<file path="src/rtl/pic_8259_pkg.sv">
// ---------------------------------------------------------------------------
// pic_8259_pkg
// Shared constants and bit-vector helpers for the 8259A IRR/ISR priority
// block. All priority arithmetic is done in "rank space": the vector is
// rotated so that the highest-priority level lands on bit 0. Inside that
// space a lower bit index means a higher priority.
// ---------------------------------------------------------------------------
package pic_8259_pkg;

  localparam int NUM_IRQ = 8;
  localparam int PRIO_W  = 3;

  // Bit i of the result is vec[(i + n) mod NUM_IRQ].
  function automatic logic [NUM_IRQ-1:0] rotate_right(input logic [NUM_IRQ-1:0] vec,
                                                      input logic [PRIO_W-1:0]  n);
    return NUM_IRQ'({vec, vec} >> n);
  endfunction

  // Inverse of rotate_right: bit i of the result is vec[(i - n) mod NUM_IRQ].
  function automatic logic [NUM_IRQ-1:0] rotate_left(input logic [NUM_IRQ-1:0] vec,
                                                     input logic [PRIO_W-1:0]  n);
    return NUM_IRQ'(({vec, vec} << n) >> NUM_IRQ);
  endfunction

  // Isolates the least-significant set bit; zero in gives zero out.
  function automatic logic [NUM_IRQ-1:0] lowest_set_onehot(input logic [NUM_IRQ-1:0] vec);
    return vec & (~vec + NUM_IRQ'(1));
  endfunction

endpackage

</file>
<file path="src/rtl/priority_resolver_8259.sv">
// ---------------------------------------------------------------------------
// priority_resolver_8259
// Purely combinational rotating-priority picker. The highest-priority level
// is priority_rotate+1 (mod 8); priority_rotate itself is the lowest.
//
// Ports:
//   request          in  [7:0]  candidate bits
//   priority_rotate  in  [2:0]  lowest-priority level
//   highest          out [7:0]  one-hot highest-priority set bit, 0 if none
// ---------------------------------------------------------------------------
module priority_resolver_8259
  import pic_8259_pkg::*;
(
  input  logic [NUM_IRQ-1:0] request,
  input  logic [PRIO_W-1:0]  priority_rotate,
  output logic [NUM_IRQ-1:0] highest
);

  logic [PRIO_W-1:0] top_level;

  assign top_level = priority_rotate + PRIO_W'(1);

  // Rotate into rank space, pick rank 0-most bit, rotate back.
  assign highest = rotate_left(lowest_set_onehot(rotate_right(request, top_level)), top_level);

endmodule

</file>
<file path="src/rtl/interrupt_request_priority_8259.sv">
// ---------------------------------------------------------------------------
// interrupt_request_priority_8259
// Interrupt Request Register (IRR), In-Service Register (ISR) and rotating
// priority resolution feeding the 8259A control logic.
//
// Optional build macro: PIC_IRQ_SYNC_EN -- when defined, the IR pins pass
// through a 2-flop synchroniser before edge detection / IRR logic (adds two
// cycles of pin-to-IRR latency). When undefined, pins feed the logic directly.
//
// Ports:
//   clock                            in  system clock
//   reset                            in  synchronous active-high reset
//   interrupt_request_pin            in  [7:0] raw IR7..IR0
//   write_initial_command_word_1     in  ICW1 strobe, clears all state
//   level_or_edge_toriggered_config  in  1 = level, 0 = edge triggered
//   special_fully_nest_config        in  SFNM enable
//   freeze                           in  hold IRR during acknowledge
//   clear_interrupt_request          in  [7:0] one-hot IRR clear
//   interrupt_mask                   in  [7:0] IMR
//   interrupt_special_mask           in  [7:0] special-mask ISR override
//   priority_rotate                  in  [2:0] lowest-priority level
//   latch_in_service                 in  copy interrupt into ISR
//   end_of_interrupt                 in  [7:0] one-hot ISR clear
//   interrupt                        out [7:0] registered one-hot winner
//   highest_level_in_service         out [7:0] one-hot top ISR bit
//   interrupt_request_register       out [7:0] IRR read-back
//   in_service_register              out [7:0] ISR read-back
// ---------------------------------------------------------------------------
module interrupt_request_priority_8259 #(
  parameter int NUM_IRQ = 8,
  parameter int PRIO_W  = 3
) (
  input  logic               clock,
  input  logic               reset,
  input  logic [NUM_IRQ-1:0] interrupt_request_pin,
  input  logic               write_initial_command_word_1,
  input  logic               level_or_edge_toriggered_config,
  input  logic               special_fully_nest_config,
  input  logic               freeze,
  input  logic [NUM_IRQ-1:0] clear_interrupt_request,
  input  logic [NUM_IRQ-1:0] interrupt_mask,
  input  logic [NUM_IRQ-1:0] interrupt_special_mask,
  input  logic [PRIO_W-1:0]  priority_rotate,
  input  logic               latch_in_service,
  input  logic [NUM_IRQ-1:0] end_of_interrupt,
  output logic [NUM_IRQ-1:0] interrupt,
  output logic [NUM_IRQ-1:0] highest_level_in_service,
  output logic [NUM_IRQ-1:0] interrupt_request_register,
  output logic [NUM_IRQ-1:0] in_service_register
);

  import pic_8259_pkg::*;

  if (NUM_IRQ != 8 || PRIO_W != 3) begin : g_bad_param
    $error("interrupt_request_priority_8259 supports only NUM_IRQ=8, PRIO_W=3");
  end

  logic [NUM_IRQ-1:0] ir;
  logic [NUM_IRQ-1:0] prev_ir;
  logic [NUM_IRQ-1:0] irr;
  logic [NUM_IRQ-1:0] irr_next;
  logic [NUM_IRQ-1:0] isr;
  logic [NUM_IRQ-1:0] isr_next;
  logic [NUM_IRQ-1:0] interrupt_next;
  logic [NUM_IRQ-1:0] request_highest;
  logic [NUM_IRQ-1:0] request_rank;
  logic [NUM_IRQ-1:0] block_rank;
  logic [PRIO_W-1:0]  top_level;

`ifdef PIC_IRQ_SYNC_EN
  logic [NUM_IRQ-1:0] sync_q1;
  logic [NUM_IRQ-1:0] sync_q2;

  // NOTE: sequential state uses non-blocking assignments so every flop
  // samples the pre-edge value; blocking here would collapse the two stages.
  always_ff @(posedge clock) begin
    if (reset) begin
      sync_q1 <= '0;
      sync_q2 <= '0;
    end else begin
      sync_q1 <= interrupt_request_pin;
      sync_q2 <= sync_q1;
    end
  end

  assign ir = sync_q2;
`else
  assign ir = interrupt_request_pin;
`endif

  // IRR next state. Clear always applies, even while frozen, and beats set.
  // NOTE: the default assignment first guarantees no latch is inferred on
  // paths (freeze high) where the if-branches do not assign.
  always_comb begin
    irr_next = irr & ~clear_interrupt_request;
    if (!freeze) begin
      if (level_or_edge_toriggered_config) begin
        irr_next = ir & ~clear_interrupt_request;
      end else begin
        // Set on a rising edge, hold while the pin stays high, drop when low.
        irr_next = ir & (irr | ~prev_ir) & ~clear_interrupt_request;
      end
    end
  end

  priority_resolver_8259 u_request_resolver (
    .request         (irr & ~interrupt_mask),
    .priority_rotate (priority_rotate),
    .highest         (request_highest)
  );

  priority_resolver_8259 u_in_service_resolver (
    .request         (isr),
    .priority_rotate (priority_rotate),
    .highest         (highest_level_in_service)
  );

  // Compare the winning request and the blocking ISR level in rank space,
  // where a numerically smaller one-hot value is a higher priority.
  assign top_level    = priority_rotate + PRIO_W'(1);
  assign request_rank = rotate_right(request_highest, top_level);
  assign block_rank   = lowest_set_onehot(rotate_right(isr & ~interrupt_special_mask, top_level));

  always_comb begin
    interrupt_next = '0;
    if (request_highest != '0) begin
      if ((block_rank == '0) ||
          (request_rank < block_rank) ||
          (special_fully_nest_config && (request_rank == block_rank))) begin
        interrupt_next = request_highest;
      end
    end
  end

  // Latch is OR-ed in after the EOI clear, so it wins on the same bit.
  assign isr_next = (isr & ~end_of_interrupt) |
                    (latch_in_service ? interrupt : '0);

  always_ff @(posedge clock) begin
    if (reset || write_initial_command_word_1) begin
      prev_ir   <= '0;
      irr       <= '0;
      isr       <= '0;
      interrupt <= '0;
    end else begin
      prev_ir   <= ir;
      irr       <= irr_next;
      isr       <= isr_next;
      interrupt <= interrupt_next;
    end
  end

  assign interrupt_request_register = irr;
  assign in_service_register        = isr;

endmodule

</file>
<file path="config.mk">
export PLATFORM = asap7
export DESIGN_NAME = interrupt_request_priority_8259
export DESIGN_NICKNAME = d
export VERILOG_FILES = /design/src/rtl/pic_8259_pkg.sv /design/src/rtl/priority_resolver_8259.sv /design/src/rtl/interrupt_request_priority_8259.sv
export SDC_FILE = /design/constraint.sdc
export NUM_CORES = 1
export LEC_CHECK = 0
export BUFFER_PORTS_ARGS = -buffer_cell BUFx2_ASAP7_75t_R
export CAP_MARGIN = 20
export CORE_UTILIZATION = 60
export CORNER = BC
export CTS_CLUSTER_DIAMETER = 5
export DETAILED_ROUTE_END_ITERATION = 8
export GPL_TIMING_DRIVEN = 0
export PLACE_DENSITY_LB_ADDON = 0.05
export SYNTH_ARGS = -nofsm -noshare
export SYNTH_HDL_FRONTEND = slang
export SYNTH_SLANG_ARGS = --single-unit
</file>
<file path="constraint.sdc">
# times in ps, capacitances in fF
create_clock -name clock -period 1170 [get_ports clock]
set_clock_uncertainty 15 [all_clocks]
set_input_delay 234 -clock clock [delete_from_list [all_inputs] [get_ports clock]]
set_output_delay 234 -clock clock [all_outputs]
set_load 5 [all_outputs]
</file>
# == After elaboration in Yosys (flattened, before gate mapping) ==
# Cells that the tools add are included.
# classes
add_sub_neg,4
order_cmp,1
n_eq_ne,1
n_shift,6
muxes,3
bitwise_logic,22
n_reduce_logical,7
# ops
operator,n
AND 8 bit,10
inverter 8 bit,8
right shift 16 x 3 -> 8 bit,4
left shift 16 x 3 -> 16 bit,2
"adder 8 x 1 -> 8 bit, second input constant",3
2-to-1 mux 8 bit,3
OR 8 bit,2
equality test 8 bit,1
zero test 8 bit,1
< comparator 8 bit,1
nonzero test 8 bit,1
"adder 3 x 1 -> 3 bit, second input constant",1
logical OR 1 bit,3
OR reduction 3 bit,1
inverter 1 bit,2
logical AND 1 bit,1
# word_totals
reg_bits,32
out_inout_bits,32
word_cells,48

# == Depth between registers and ports, before layout ==
# Gate-level depths: netlist of the first run.
# logic_depth
ltp_word,13
depth_mapped,14
depth_no_buf,10

# == Modules after synthesis ==
# From an unflattened synthesis of the first run, not the netlist that was laid out.
# unflattened
cells_unflattened,642
hier_area_um2,75.729
# by_module_without_submodules
mod,instances,cells_per_inst,area_each_um2
priority_resolver_8259,2,161,19.144
interrupt_request_priority_8259,1,320,37.441

# == Worst setup path after synthesis of the first run ==
# Ideal clock, no wire load.
# synth_path
kind,input to output
startpoint,input port priority_rotate[1]
endpoint,output port highest_level_in_service[4]
arrival_ps,498.2
slack_ps,422.8
cell_stages,13
path_buffers,3
cell_sequence,BUFx6f > AND2x4 > XNOR2x2 > BUFx3 > BUFx3 > OR3x1 > OAI21x1 > OR3x1 > OR4x1 > OR3x1 > OA21x2 > AO21x1 > OAI21x1
# synth_between
elab_chain_cells,6
# synth_lines
item,line_no,rtl
start: declaration,interrupt_request_priority_8259.sv:43,"input logic [PRIO_W-1:0] priority_rotate,"
adder 3 x 1 -> 3 bit *,priority_resolver_8259.sv:21,assign top_level = priority_rotate + PRIO_W'(1);
right shift 16 x 3 -> 8 bit,pic_8259_pkg.sv:16,"return NUM_IRQ'({vec, vec} >> n);"
inverter 8 bit,pic_8259_pkg.sv:27,return vec & (~vec + NUM_IRQ'(1));
adder 8 x 1 -> 8 bit,pic_8259_pkg.sv:27,
AND 8 bit,pic_8259_pkg.sv:27,
left shift 16 x 3 -> 16 bit *,pic_8259_pkg.sv:22,"return NUM_IRQ'(({vec, vec} << n) >> NUM_IRQ);"
end: declaration,interrupt_request_priority_8259.sv:47,"output logic [NUM_IRQ-1:0] highest_level_in_service,"
# Every way passes the cells marked *; elsewhere a longest branch is shown, timed or not.

# == Final worst setup path of the first run ==
# Same ends and word-level chain as after synthesis.

==> impl_metrics.ini, run 1 <==
[sta]
finalMaxSlewViolations = 0
worst-slew-pin-transition_ps = 76.8
fin_crit_ps = 798
slew_headroom_pct = 76.0
max_clock_freq_ghz = 1.25
setup_tns_ps = 0
fin_crit_sh_pct = 68.2
setup_viol_count_final = 0
rsz0062_at_grt = false
hold_viol_final = 0

[yosys]
synthTopCellsByCount = 56 x OR3x1, 52 x OA211x2, 48 x AND2x2
synthTopCellsByArea = DFFHQNx1 16%, OA211x2 10%, OR3x1 8.2%
synth_cell_types = 37
seq_area_frac_synth_pct = 15.7
synth_top_area_cell = DFFHQNx1
synthesis.nets = 598
netlist_instances = 548
ys_ff_latch = 32
avgSynthCellArea_um2 = 0.108
ys_async_sr_fraction_pct = 0
post-synth-top-count-cell = OR3x1
synthFlopType = DFFHQNx1
syn_area_um2 = 59.5
synth_top_cell_area_share_pct = 15.7
ys_warn_count = 1

[power]
leakagePower_nw = 45.2
p_per_area_nw_per_um2 = 2690
irDropWorstVdd_mv = 0.702
internal_power_uw = 112
pwr-share-comb_pct = 56.9
clkPwrFrac_pct = 18.3
seqPwrFrac_pct = 24.8
switching_share_pct = 38.9
power_switching_uw = 71.5

[clocking]
ctsResizeCount = 0
clock_sinks = 32
htreeDepth = 2
cts_buffers = 5
clk_pin_slew_worst_paths_ps = 23
cts_hold_buffers = 0
root_buffer = BUFx2
cts_setup_buffers = 0
insertion_delay_ps = 38
tritoncts = built
ctsLongestPathBuffers = 2

[place]
portBuffers = 79
place_inst = 699
place_congestion = 0.628
hpwl_um = 1260

[worst_setup_path]
cp_num_buf_inv = 5
cp-start-kind = input port
r2r-start = interrupt_request_register[2]$_SDFF_PP0_
max_stage_delay_ps = 31
path_class = in -> out
r2r_end = interrupt[3]$_SDFF_PP0_
cp_top_family = simple AND/OR/NAND/NOR gates
crit_path_end = highest_level_in_service[4]
cp_common_cell = OR3x1
worstPathRequired_ps = 921
crit_start = priority_rotate[1]
reg2regPathDepth = 10
r2r_slack_ps = 805
cp_max_fo = 10
worstPathCellList = BUFx2, BUFx6f, AND2x4, XNOR2x2, BUFx3, BUFx3, OR3x1, OAI21x1, OR3x1, OR4x1, OR3x1, OA21x2, AO21x1, OAI21x1, BUFx2
arrival_ps = 549
cp.depth = 15
critPathCaptureType = output port
crit_path_top_delay_cell = OR3x1

[drt]
wl_per_cell_um = 2.13
vias = 5465
firstDrtPassIters = 4
via_per_inst = 7.73
initialDrtViolationCount = 94
wirelength_um = 1510
antenna_left = 0
drc = 0

[global_routing]
grt_pass1_wl_um = 2410
grt_start_max_net_pins = 11
grt_pass1_vias = 5090
track_usage_pct = 13.1
grt_overflow_total = 0

[cells_and_area]
postLayoutCoreUtil_pct = 71.1
nets = 684
layout.cells.non_filler = 707
area_delta_synth_final_pct = 14.8
diodes = 0
drive_gt1_share_pct = 50.9

[floorplan]
die_width_um = 12.0
start_util_pct = 61.9
rows = 36
core_um2 = 96.1
die_area_um2 = 143
io_pins = 82
fp.dieH_um = 12.0

[worst_hold_path]
hold_class = reg -> reg

[run_status]
status = finished, final reports clean

[run]
maxCapViolCount = 0
[cell type report]
type,instances,area [um2]
clock buffer,8,0.948
timing repair buffer,79,5.76
inverter,41,1.81
tap,72,2.10
buffer,35,2.89
multi-input combinational,440,45.4
sequential,32,9.33
fill,596,27.8
[logic make-up (layout without fill, tap and decap cells)]
group | Yosys count | count (layout) | share of synthesized area [%]
AND/OR/NAND/NOR | 242 | 242 | 37.4
AO/OA/AOI/OAI | 191 | 191 | 37.1
buffers and inverters | 76 | 163 | 7.90
flip-flops | 32 | 32 | 15.7
XOR/XNOR | 7 | 7 | 1.89
[placed cells by master, fill, tap and decap left out]
| master | n |
|---|---|
| AND2x2 | 48 |
| AND2x4 | 3 |
| AND3x1 | 12 |
| AND4x1 | 3 |
| AND5x1 | 3 |
| AO211x2 | 2 |
| AO21x1 | 28 |
| AO221x1 | 4 |
| AO22x1 | 6 |
| AO32x1 | 2 |
| AO33x2 | 1 |
| AOI211x1 | 2 |
| AOI21x1 | 15 |
| AOI221x1 | 1 |
| BUFx12 | 2 |
| BUFx2 | 110 |
| BUFx3 | 5 |
| BUFx4f | 2 |
| BUFx6f | 3 |
| DFFHQNx1 | 32 |
| INVx1 | 40 |
| INVx2 | 1 |
| NAND2x1 | 33 |
| NAND3x1 | 1 |
| NOR2x1 | 22 |
| NOR3x1 | 6 |
| OA211x2 | 52 |
| OA21x2 | 45 |
| OA31x2 | 2 |
| OA33x2 | 1 |
| OAI21x1 | 18 |
| OAI22x1 | 12 |
| OR2x2 | 39 |
| OR3x1 | 56 |
| OR4x1 | 14 |
| OR5x1 | 2 |
| XNOR2x2 | 5 |
| XOR2x2 | 2 |
[per-stage QoR]
step / hold slack [ps] / cell area (um2) / power, mW / setup slack (ps)
5_1_grt: 32.7 / 68.3 / 0.189 / 364
2_1_floorplan: 30.8 / 59.5 / 0.135 / 423
3_5_place_dp: 32.5 / 67.3 / 0.151 / 376
4_1_cts: 31.4 / 68.3 / 0.183 / 375
6_report: 31.1 / 68.3 / 0.184 / 372
3_3_place_gp: 32.2 / 67.3 / 0.150 / 377
[worst min-delay path by stage]
stage	startpoint	endpoint	slack (ps)	cells past startpoint
floorplan	interrupt[6]$_SDFF_PP0_	in_service_register[6]$_SDFF_PP0_	31	2
detailed placement	interrupt[7]$_SDFF_PP0_	in_service_register[7]$_SDFF_PP0_	33	2
global route	interrupt[5]$_SDFF_PP0_	in_service_register[5]$_SDFF_PP0_	33	2
CTS	interrupt[5]$_SDFF_PP0_	in_service_register[5]$_SDFF_PP0_	31	2
global placement	interrupt[4]$_SDFF_PP0_	in_service_register[4]$_SDFF_PP0_	32	2
finish	interrupt[5]$_SDFF_PP0_	in_service_register[5]$_SDFF_PP0_	31	2
[routing by layer]
layer / routed length [um] / global-route usage, % / up-vias
M1: - / - / 2150
M2: 519 / 28.0 / 2871
M3: 734 / 26.8 / 405
M4: 210 / 6.13 / 39
M5: 40 / 2.65 / 0
M6: 0 / 0 / 0
M7: 0 / 0 / -
[flip-flops by register name (all words and copies together) (netlist names)]
| register | flops |
|---|---|
| in_service_register | 8 |
| interrupt | 8 |
| interrupt_request_register | 8 |
| prev_ir | 8 |
[power by group through the flow]
stage               clock network (mW)  registers, mW  logic [mW]
finish                          0.0337         0.0456       0.105
global route                    0.0350         0.0457       0.108
CTS                             0.0337         0.0456       0.104
detailed placement                   0         0.0472       0.104
global placement                     0         0.0472       0.103
floorplan                            0         0.0469      0.0877
[worst register-to-register path, stage delays in order (launching register included)]
cell and delay, ps:
DFFHQNx1 49, OR2x2 22, OA21x2 22, AO22x1 27, AOI221x1 36, OR4x1 49
OR5x1 36, AO221x1 23, OA211x2 28, OA31x2 24, OA211x2 36
(Power assumes the default switching activity.)
==> inputs of run 2 (changes only) <==
CORE_UTILIZATION = 58   (was 60)
clock period = 750 ps   (was 1170 ps; I/O delays follow)
==> run 2 against run 1 <==
Against the previous run: global-route usage decreased by 1.1 points; non-clock buffer count unchanged; sequential share of layout area increased by 0.053 points; first-iteration DRC count increased by 6.4%; die area increased by 2.9%; clock-buffer cell count unchanged; clock power increased by 8.6%; combinational power increased by 55%; largest cell class unchanged; highest routed layer unchanged.
==> impl_metrics.ini, run 2 (synthesis results as in run 1) <==
[run_status]
status = finished, final reports clean

[cells_and_area]
postLayoutCoreUtil_pct = 67.4
final_common_cell = BUFx2
area_delta_synth_final_pct = 14.4
drive_gt1_share_pct = 50.9
layout_common_cells = 112 x BUFx2, 56 x OR3x1, 52 x OA211x2
nets = 684
diodes = 0

[clocking]
root_buffer = BUFx2
htreeDepth = 2
clock_sinks = 32
cts_hold_buffers = 0
cts_buffers = 5
tritoncts = built
insertion_delay_ps = 37
ctsResizeCount = 0
ctsLongestPathBuffers = 2
cts_setup_buffers = 0
clk_pin_slew_worst_paths_ps = 21

[worst_setup_path]
path_class = in -> out
r2r_end = interrupt[5]$_SDFF_PP0_
worstPathCellList = BUFx2, BUFx6f, AND2x4, XNOR2x2, BUFx3, BUFx3, OR3x1, OAI21x1, OR3x1, OR4x1, OR3x1, OA21x2, AO21x1, OAI21x1, BUFx2
crit_path_top_delay_cell = OR3x1
cp_max_fo = 10
max_stage_delay_ps = 31
worstPathRequired_ps = 585
reg2regPathDepth = 10
r2r_slack_ps = 389
r2r-start = interrupt_request_register[2]$_SDFF_PP0_
cp.depth = 15
critPathCaptureType = output port
cp_num_buf_inv = 5
cp-start-kind = input port
cp_top_family = simple AND/OR/NAND/NOR gates
arrival_ps = 466
cp_common_cell = OR3x1

[sta]
setup_viol_count_final = 0
fin_crit_sh_pct = 84.1
setup_tns_ps = 0
slew_headroom_pct = 76.8
fin_crit_ps = 631
hold_slack_ps = 31.3
rsz0062_at_grt = false
finalMaxSlewViolations = 0
max_clock_freq_ghz = 1.59
worst-slew-pin-transition_ps = 74.4
hold_viol_final = 0

[worst_hold_path]
hold_class = reg -> reg
whs_path_depth = 2
hp-start = interrupt[5]$_SDFF_PP0_
min_to = in_service_register[5]$_SDFF_PP0_

[floorplan]
die_width_um = 12.1
core_um2 = 101
start_util_pct = 58.9
fp.dieH_um = 12.1
rows = 37
io_pins = 82
die_area_um2 = 147

[global_routing]
busiest_layer = M2
grtUsagem3_pct = 25.2
track_usage_pct = 12.0
grt_pass1_wl_um = 2340
m4_usage_pct = 4.81
use_m2_pct = 25.9
grt_start_max_net_pins = 11
grt_pass1_vias = 4970
grt_overflow_total = 0

[power]
leakagePower_nw = 44.9
irDropWorstVdd_mv = 1.27
clkPwrFrac_pct = 13.5
p_per_area_nw_per_um2 = 3980
switching_share_pct = 40.5
pwr-share-comb_pct = 60.1
internal_power_uw = 161
power_switching_uw = 109
finalPower_uw = 270
seqPwrFrac_pct = 26.3

[drt]
initialDrtViolationCount = 100
antenna_left = 0
wl_per_cell_um = 2.09
firstDrtPassIters = 4
via_per_inst = 7.50
drc = 0
wirelength_um = 1480
vias = 5315

[place]
place_congestion = 0.608
hpwl_um = 1240
portBuffers = 79

[run]
maxCapViolCount = 0
run 2: changes by cell type in the layout (fill, tap and decap cells not counted):
cell    delta
BUFx2      +2
BUFx12     -2
run 2: worst min-delay path: cells and delay by family, from the launching register on:
family,cells,cell delay [ps]
simple gates,1,13
flops,1,41
compound gates,1,8
run 2: layout make-up:
| class | instances | area [um2] |
|---|---|---|
| multi-input cells | 440 | 45.4 |
| fillers | 600 | 32.9 |
| flip-flops and latches | 32 | 9.33 |
| repair buffers | 79 | 5.76 |
| plain buffers | 35 | 2.89 |
| well taps | 74 | 2.16 |
| inverters | 41 | 1.81 |
| clock buffers | 8 | 0.627 |
run 2: stage by stage:
step,setup WS [ps],area [um2],instances
floorplan,171,59.5,548
global placement,125,67.4,701
detailed placement,122,67.4,701
CTS,122,68.0,709
global route,110,68.0,709
finish,119,68.0,709
run 2: metal layers:
layer / part of all wire, % / wire length (um) / vias to the layer above
M2: 36 / 529 / 2778
M4: 13 / 193 / 37
M7: 0 / 0 / -
M3: 49 / 725 / 350
M1: - / - / 2150
M5: 2.2 / 32 / 0
M6: 0 / 0 / 0
run 2: power by group through the flow:
stage	Combinational (mW)	Clock, mW	Sequential (mW)
after global placement	0.160	0	0.0736
after floorplan	0.137	0	0.0732
final	0.163	0.0366	0.0712
after global routing	0.169	0.0389	0.0713
after CTS	0.162	0.0369	0.0712
after detailed placement	0.162	0	0.0737
run 2: worst max-delay path by stage:
stage | from | to | slack (ps)
2_1_floorplan | priority_rotate[1] | highest_level_in_service[4] | 171
3_3_place_gp | priority_rotate[1] | highest_level_in_service[4] | 125
3_5_place_dp | priority_rotate[1] | highest_level_in_service[4] | 122
4_1_cts | priority_rotate[1] | highest_level_in_service[4] | 122
5_1_grt | priority_rotate[1] | highest_level_in_service[4] | 110
6_report | priority_rotate[1] | highest_level_in_service[4] | 119
==> inputs of run 3 (changes only) <==
ABC_AREA = 1   (was unset)
clock period = 590 ps   (was 750 ps; I/O delays follow)
==> run 3 against run 2 <==
Against the previous run: critical path depth is 2 higher; via count down 8.9%; final area rose by 4.5%; combinational power grew 47%; sequential cell count is the same; setup slack lost 100 ps; utilization down 0.28 points; clock power is 33% higher; first-iteration DRC count shrank 59%; area after synthesis grew 4.8%; critical endpoint is now highest_level_in_service[2]; highest routed layer unchanged.
==> impl_metrics.ini, run 3 <==
[place]
hpwl_um = 1130
place_congestion = 0.565
portBuffers = 80
place_inst = 715

[floorplan]
die_width_um = 12.4
core_um2 = 106
fp.dieH_um = 12.4
start_util_pct = 58.9
io_pins = 82
rows = 38
die_area_um2 = 153

[power]
leakagePower_nw = 40.9
pwr-share-comb_pct = 63.4
clkPwrFrac_pct = 12.8
p_per_area_nw_per_um2 = 5330
power_switching_uw = 185
switching_share_pct = 48.8
internal_power_uw = 194
seqPwrFrac_pct = 23.8
irDropWorstVdd_mv = 1.86

[yosys]
synthesis.nets = 609
synth_fa_ha_area_share_pct = 0.211
synth_top_area_cell = OAI21x1
post-synth-top-count-cell = OAI21x1
netlist_instances = 559
ys_warn_count = 1
ys_async_sr_fraction_pct = 0
synth_top_cell_area_share_pct = 17.8
synth_compound_area_share_pct = 43.5
syn_area_um2 = 62.3
synth_comb_area_leader = compound AO/OA/AOI/OAI gates
synthTopCellsByCount = 95 x OAI21x1, 78 x AOI21x1, 66 x INVx1
synthXorXnorAreaFrac_pct = 2.36
ys_ff_latch = 32
synth_cell_types = 34
seq_area_frac_synth_pct = 15.0
synthFlopType = DFFHQNx1
synthTopCellsByArea = OAI21x1 18%, DFFHQNx1 15%, AOI21x1 15%
synth_simple_gate_area_share_pct = 28.8
avgSynthCellArea_um2 = 0.111

[cells_and_area]
regArea_um2 = 9.33
multi_input_area_um2 = 46.7
layout_common_cells = 101 x BUFx2, 95 x OAI21x1, 78 x AOI21x1
layout.cells.non_filler = 723
diodes = 0
nFillCells = 655
final_common_cell = BUFx2
drive_gt1_share_pct = 33.2
nets = 696
area_delta_synth_final_pct = 14.0

[drt]
initialDrtViolationCount = 41
firstDrtPassIters = 2
vias = 4840
drc = 0
wirelength_um = 1250
m2Wirelength_um = 492
wl_m3_um = 621
via_per_inst = 6.69
wl_m4_um = 106
wl_per_cell_um = 1.73
antenna_left = 0

[worst_setup_path]
path_class = in -> out
critPathCaptureType = output port
worstPathRequired_ps = 457
arrival_ps = 441
cp-start-kind = input port
cp_max_fo = 10

[global_routing]
track_usage_pct = 10.3
grt_pass1_wl_um = 2090
grt_start_max_net_pins = 11
grt_overflow_total = 0
grt_pass1_vias = 4718

[clocking]
ctsResizeCount = 0
insertion_delay_ps = 36
ctsLongestPathBuffers = 2
tritoncts = built
root_buffer = BUFx2
cts_setup_buffers = 0
clk_pin_slew_worst_paths_ps = 22
cts_buffers = 5
htreeDepth = 2
cts_hold_buffers = 0
clock_sinks = 32

[sta]
finalMaxSlewViolations = 0
hold_viol_final = 0
fin_crit_sh_pct = 97.3
fin_crit_ps = 574
max_clock_freq_ghz = 1.74
slew_headroom_pct = 76.0
setup_viol_count_final = 0
rsz0062_at_grt = false
worst-slew-pin-transition_ps = 76.7
setup_tns_ps = 0

[run]
maxCapViolCount = 0

[worst_hold_path]
hold_class = reg -> reg

[run_status]
status = finished, final reports clean
run 3: cell type report:
class                      instances  share of cell area, %
tap                               76                   3.12
timing repair buffer              80                   8.21
clock inverter                     1                  0.103
clock buffer                       7                  0.842
sequential                        32                   13.1
inverter                          71                   4.50
multi-input combinational        427                   65.7
buffer                            29                   4.39
run 3: worst max-delay path, cell delays in order:
cell and delay, ps:
BUFx6f 11, BUFx12f 15, BUFx2 31, BUFx2 32, BUFx2 31, AO21x1 23, OA21x2 19, OA21x2 21
NOR2x1 11, NAND2x1 13, NOR2x1 11, AND2x2 25, AOI21x1 17, OAI21x1 13, AOI21x1 12, NOR2x1 9
BUFx2 20
run 3: kinds of logic (layout without fill, tap and decap cells):
logic type / Yosys count / after routing
XOR/XNOR: 9 / 9
AND/OR/NAND/NOR: 177 / 177
buffers and inverters: 100 / 188
adder cells (fa/ha/maj): 1 / 1
AO/OA/AOI/OAI: 240 / 240
flip-flops: 32 / 32
run 3: stage by stage:
step                instance area [um2]  hold WS [ps]  util (%)  setup WS (ps)  total power [mW]
floorplan                          62.3          37.5         -           46.0             0.299
global placement                   70.4          37.8      66.5           20.7             0.331
detailed placement                 70.4          38.2      66.5           16.8             0.334
CTS                                71.0          37.3      67.1           16.7             0.380
global route                       71.0          38.5      67.1           1.32             0.393
finish                             71.0          37.3      67.1           15.7             0.379
run 3: per-layer routing:
layer  part of all wire, %  GRT usage [%]  up-vias
M1                       -              -     2033
M2                      39           22.9     2574
M3                      50           21.6      200
M4                     8.5           3.47       33
M5                     2.5           1.91        0
M6                       0              0        0
M7                       0              0        -
run 3: worst paths after layout:
path / slack (ps) / from / end / depth (start not counted)
worst max-delay path: 16 / priority_rotate[0] / highest_level_in_service[2] / 17
worst max register to register: 244 / interrupt_request_register[3]$_SDFF_PP0_ / interrupt[4]$_SDFF_PP0_ / 15
worst min-delay path: 37 / prev_ir[7]$_SDFF_PP0_ / interrupt_request_register[7]$_SDFF_PP0_ / 2
worst min register to register: 37 / prev_ir[7]$_SDFF_PP0_ / interrupt_request_register[7]$_SDFF_PP0_ / 2
run 3: power by group through the flow:
stage	registers, mW	logic, mW	clock network (mW)
finish	0.0902	0.240	0.0486
global route	0.0904	0.250	0.0518
CTS	0.0902	0.241	0.0488
detailed placement	0.0935	0.240	0
global placement	0.0934	0.238	0
floorplan	0.0932	0.205	0
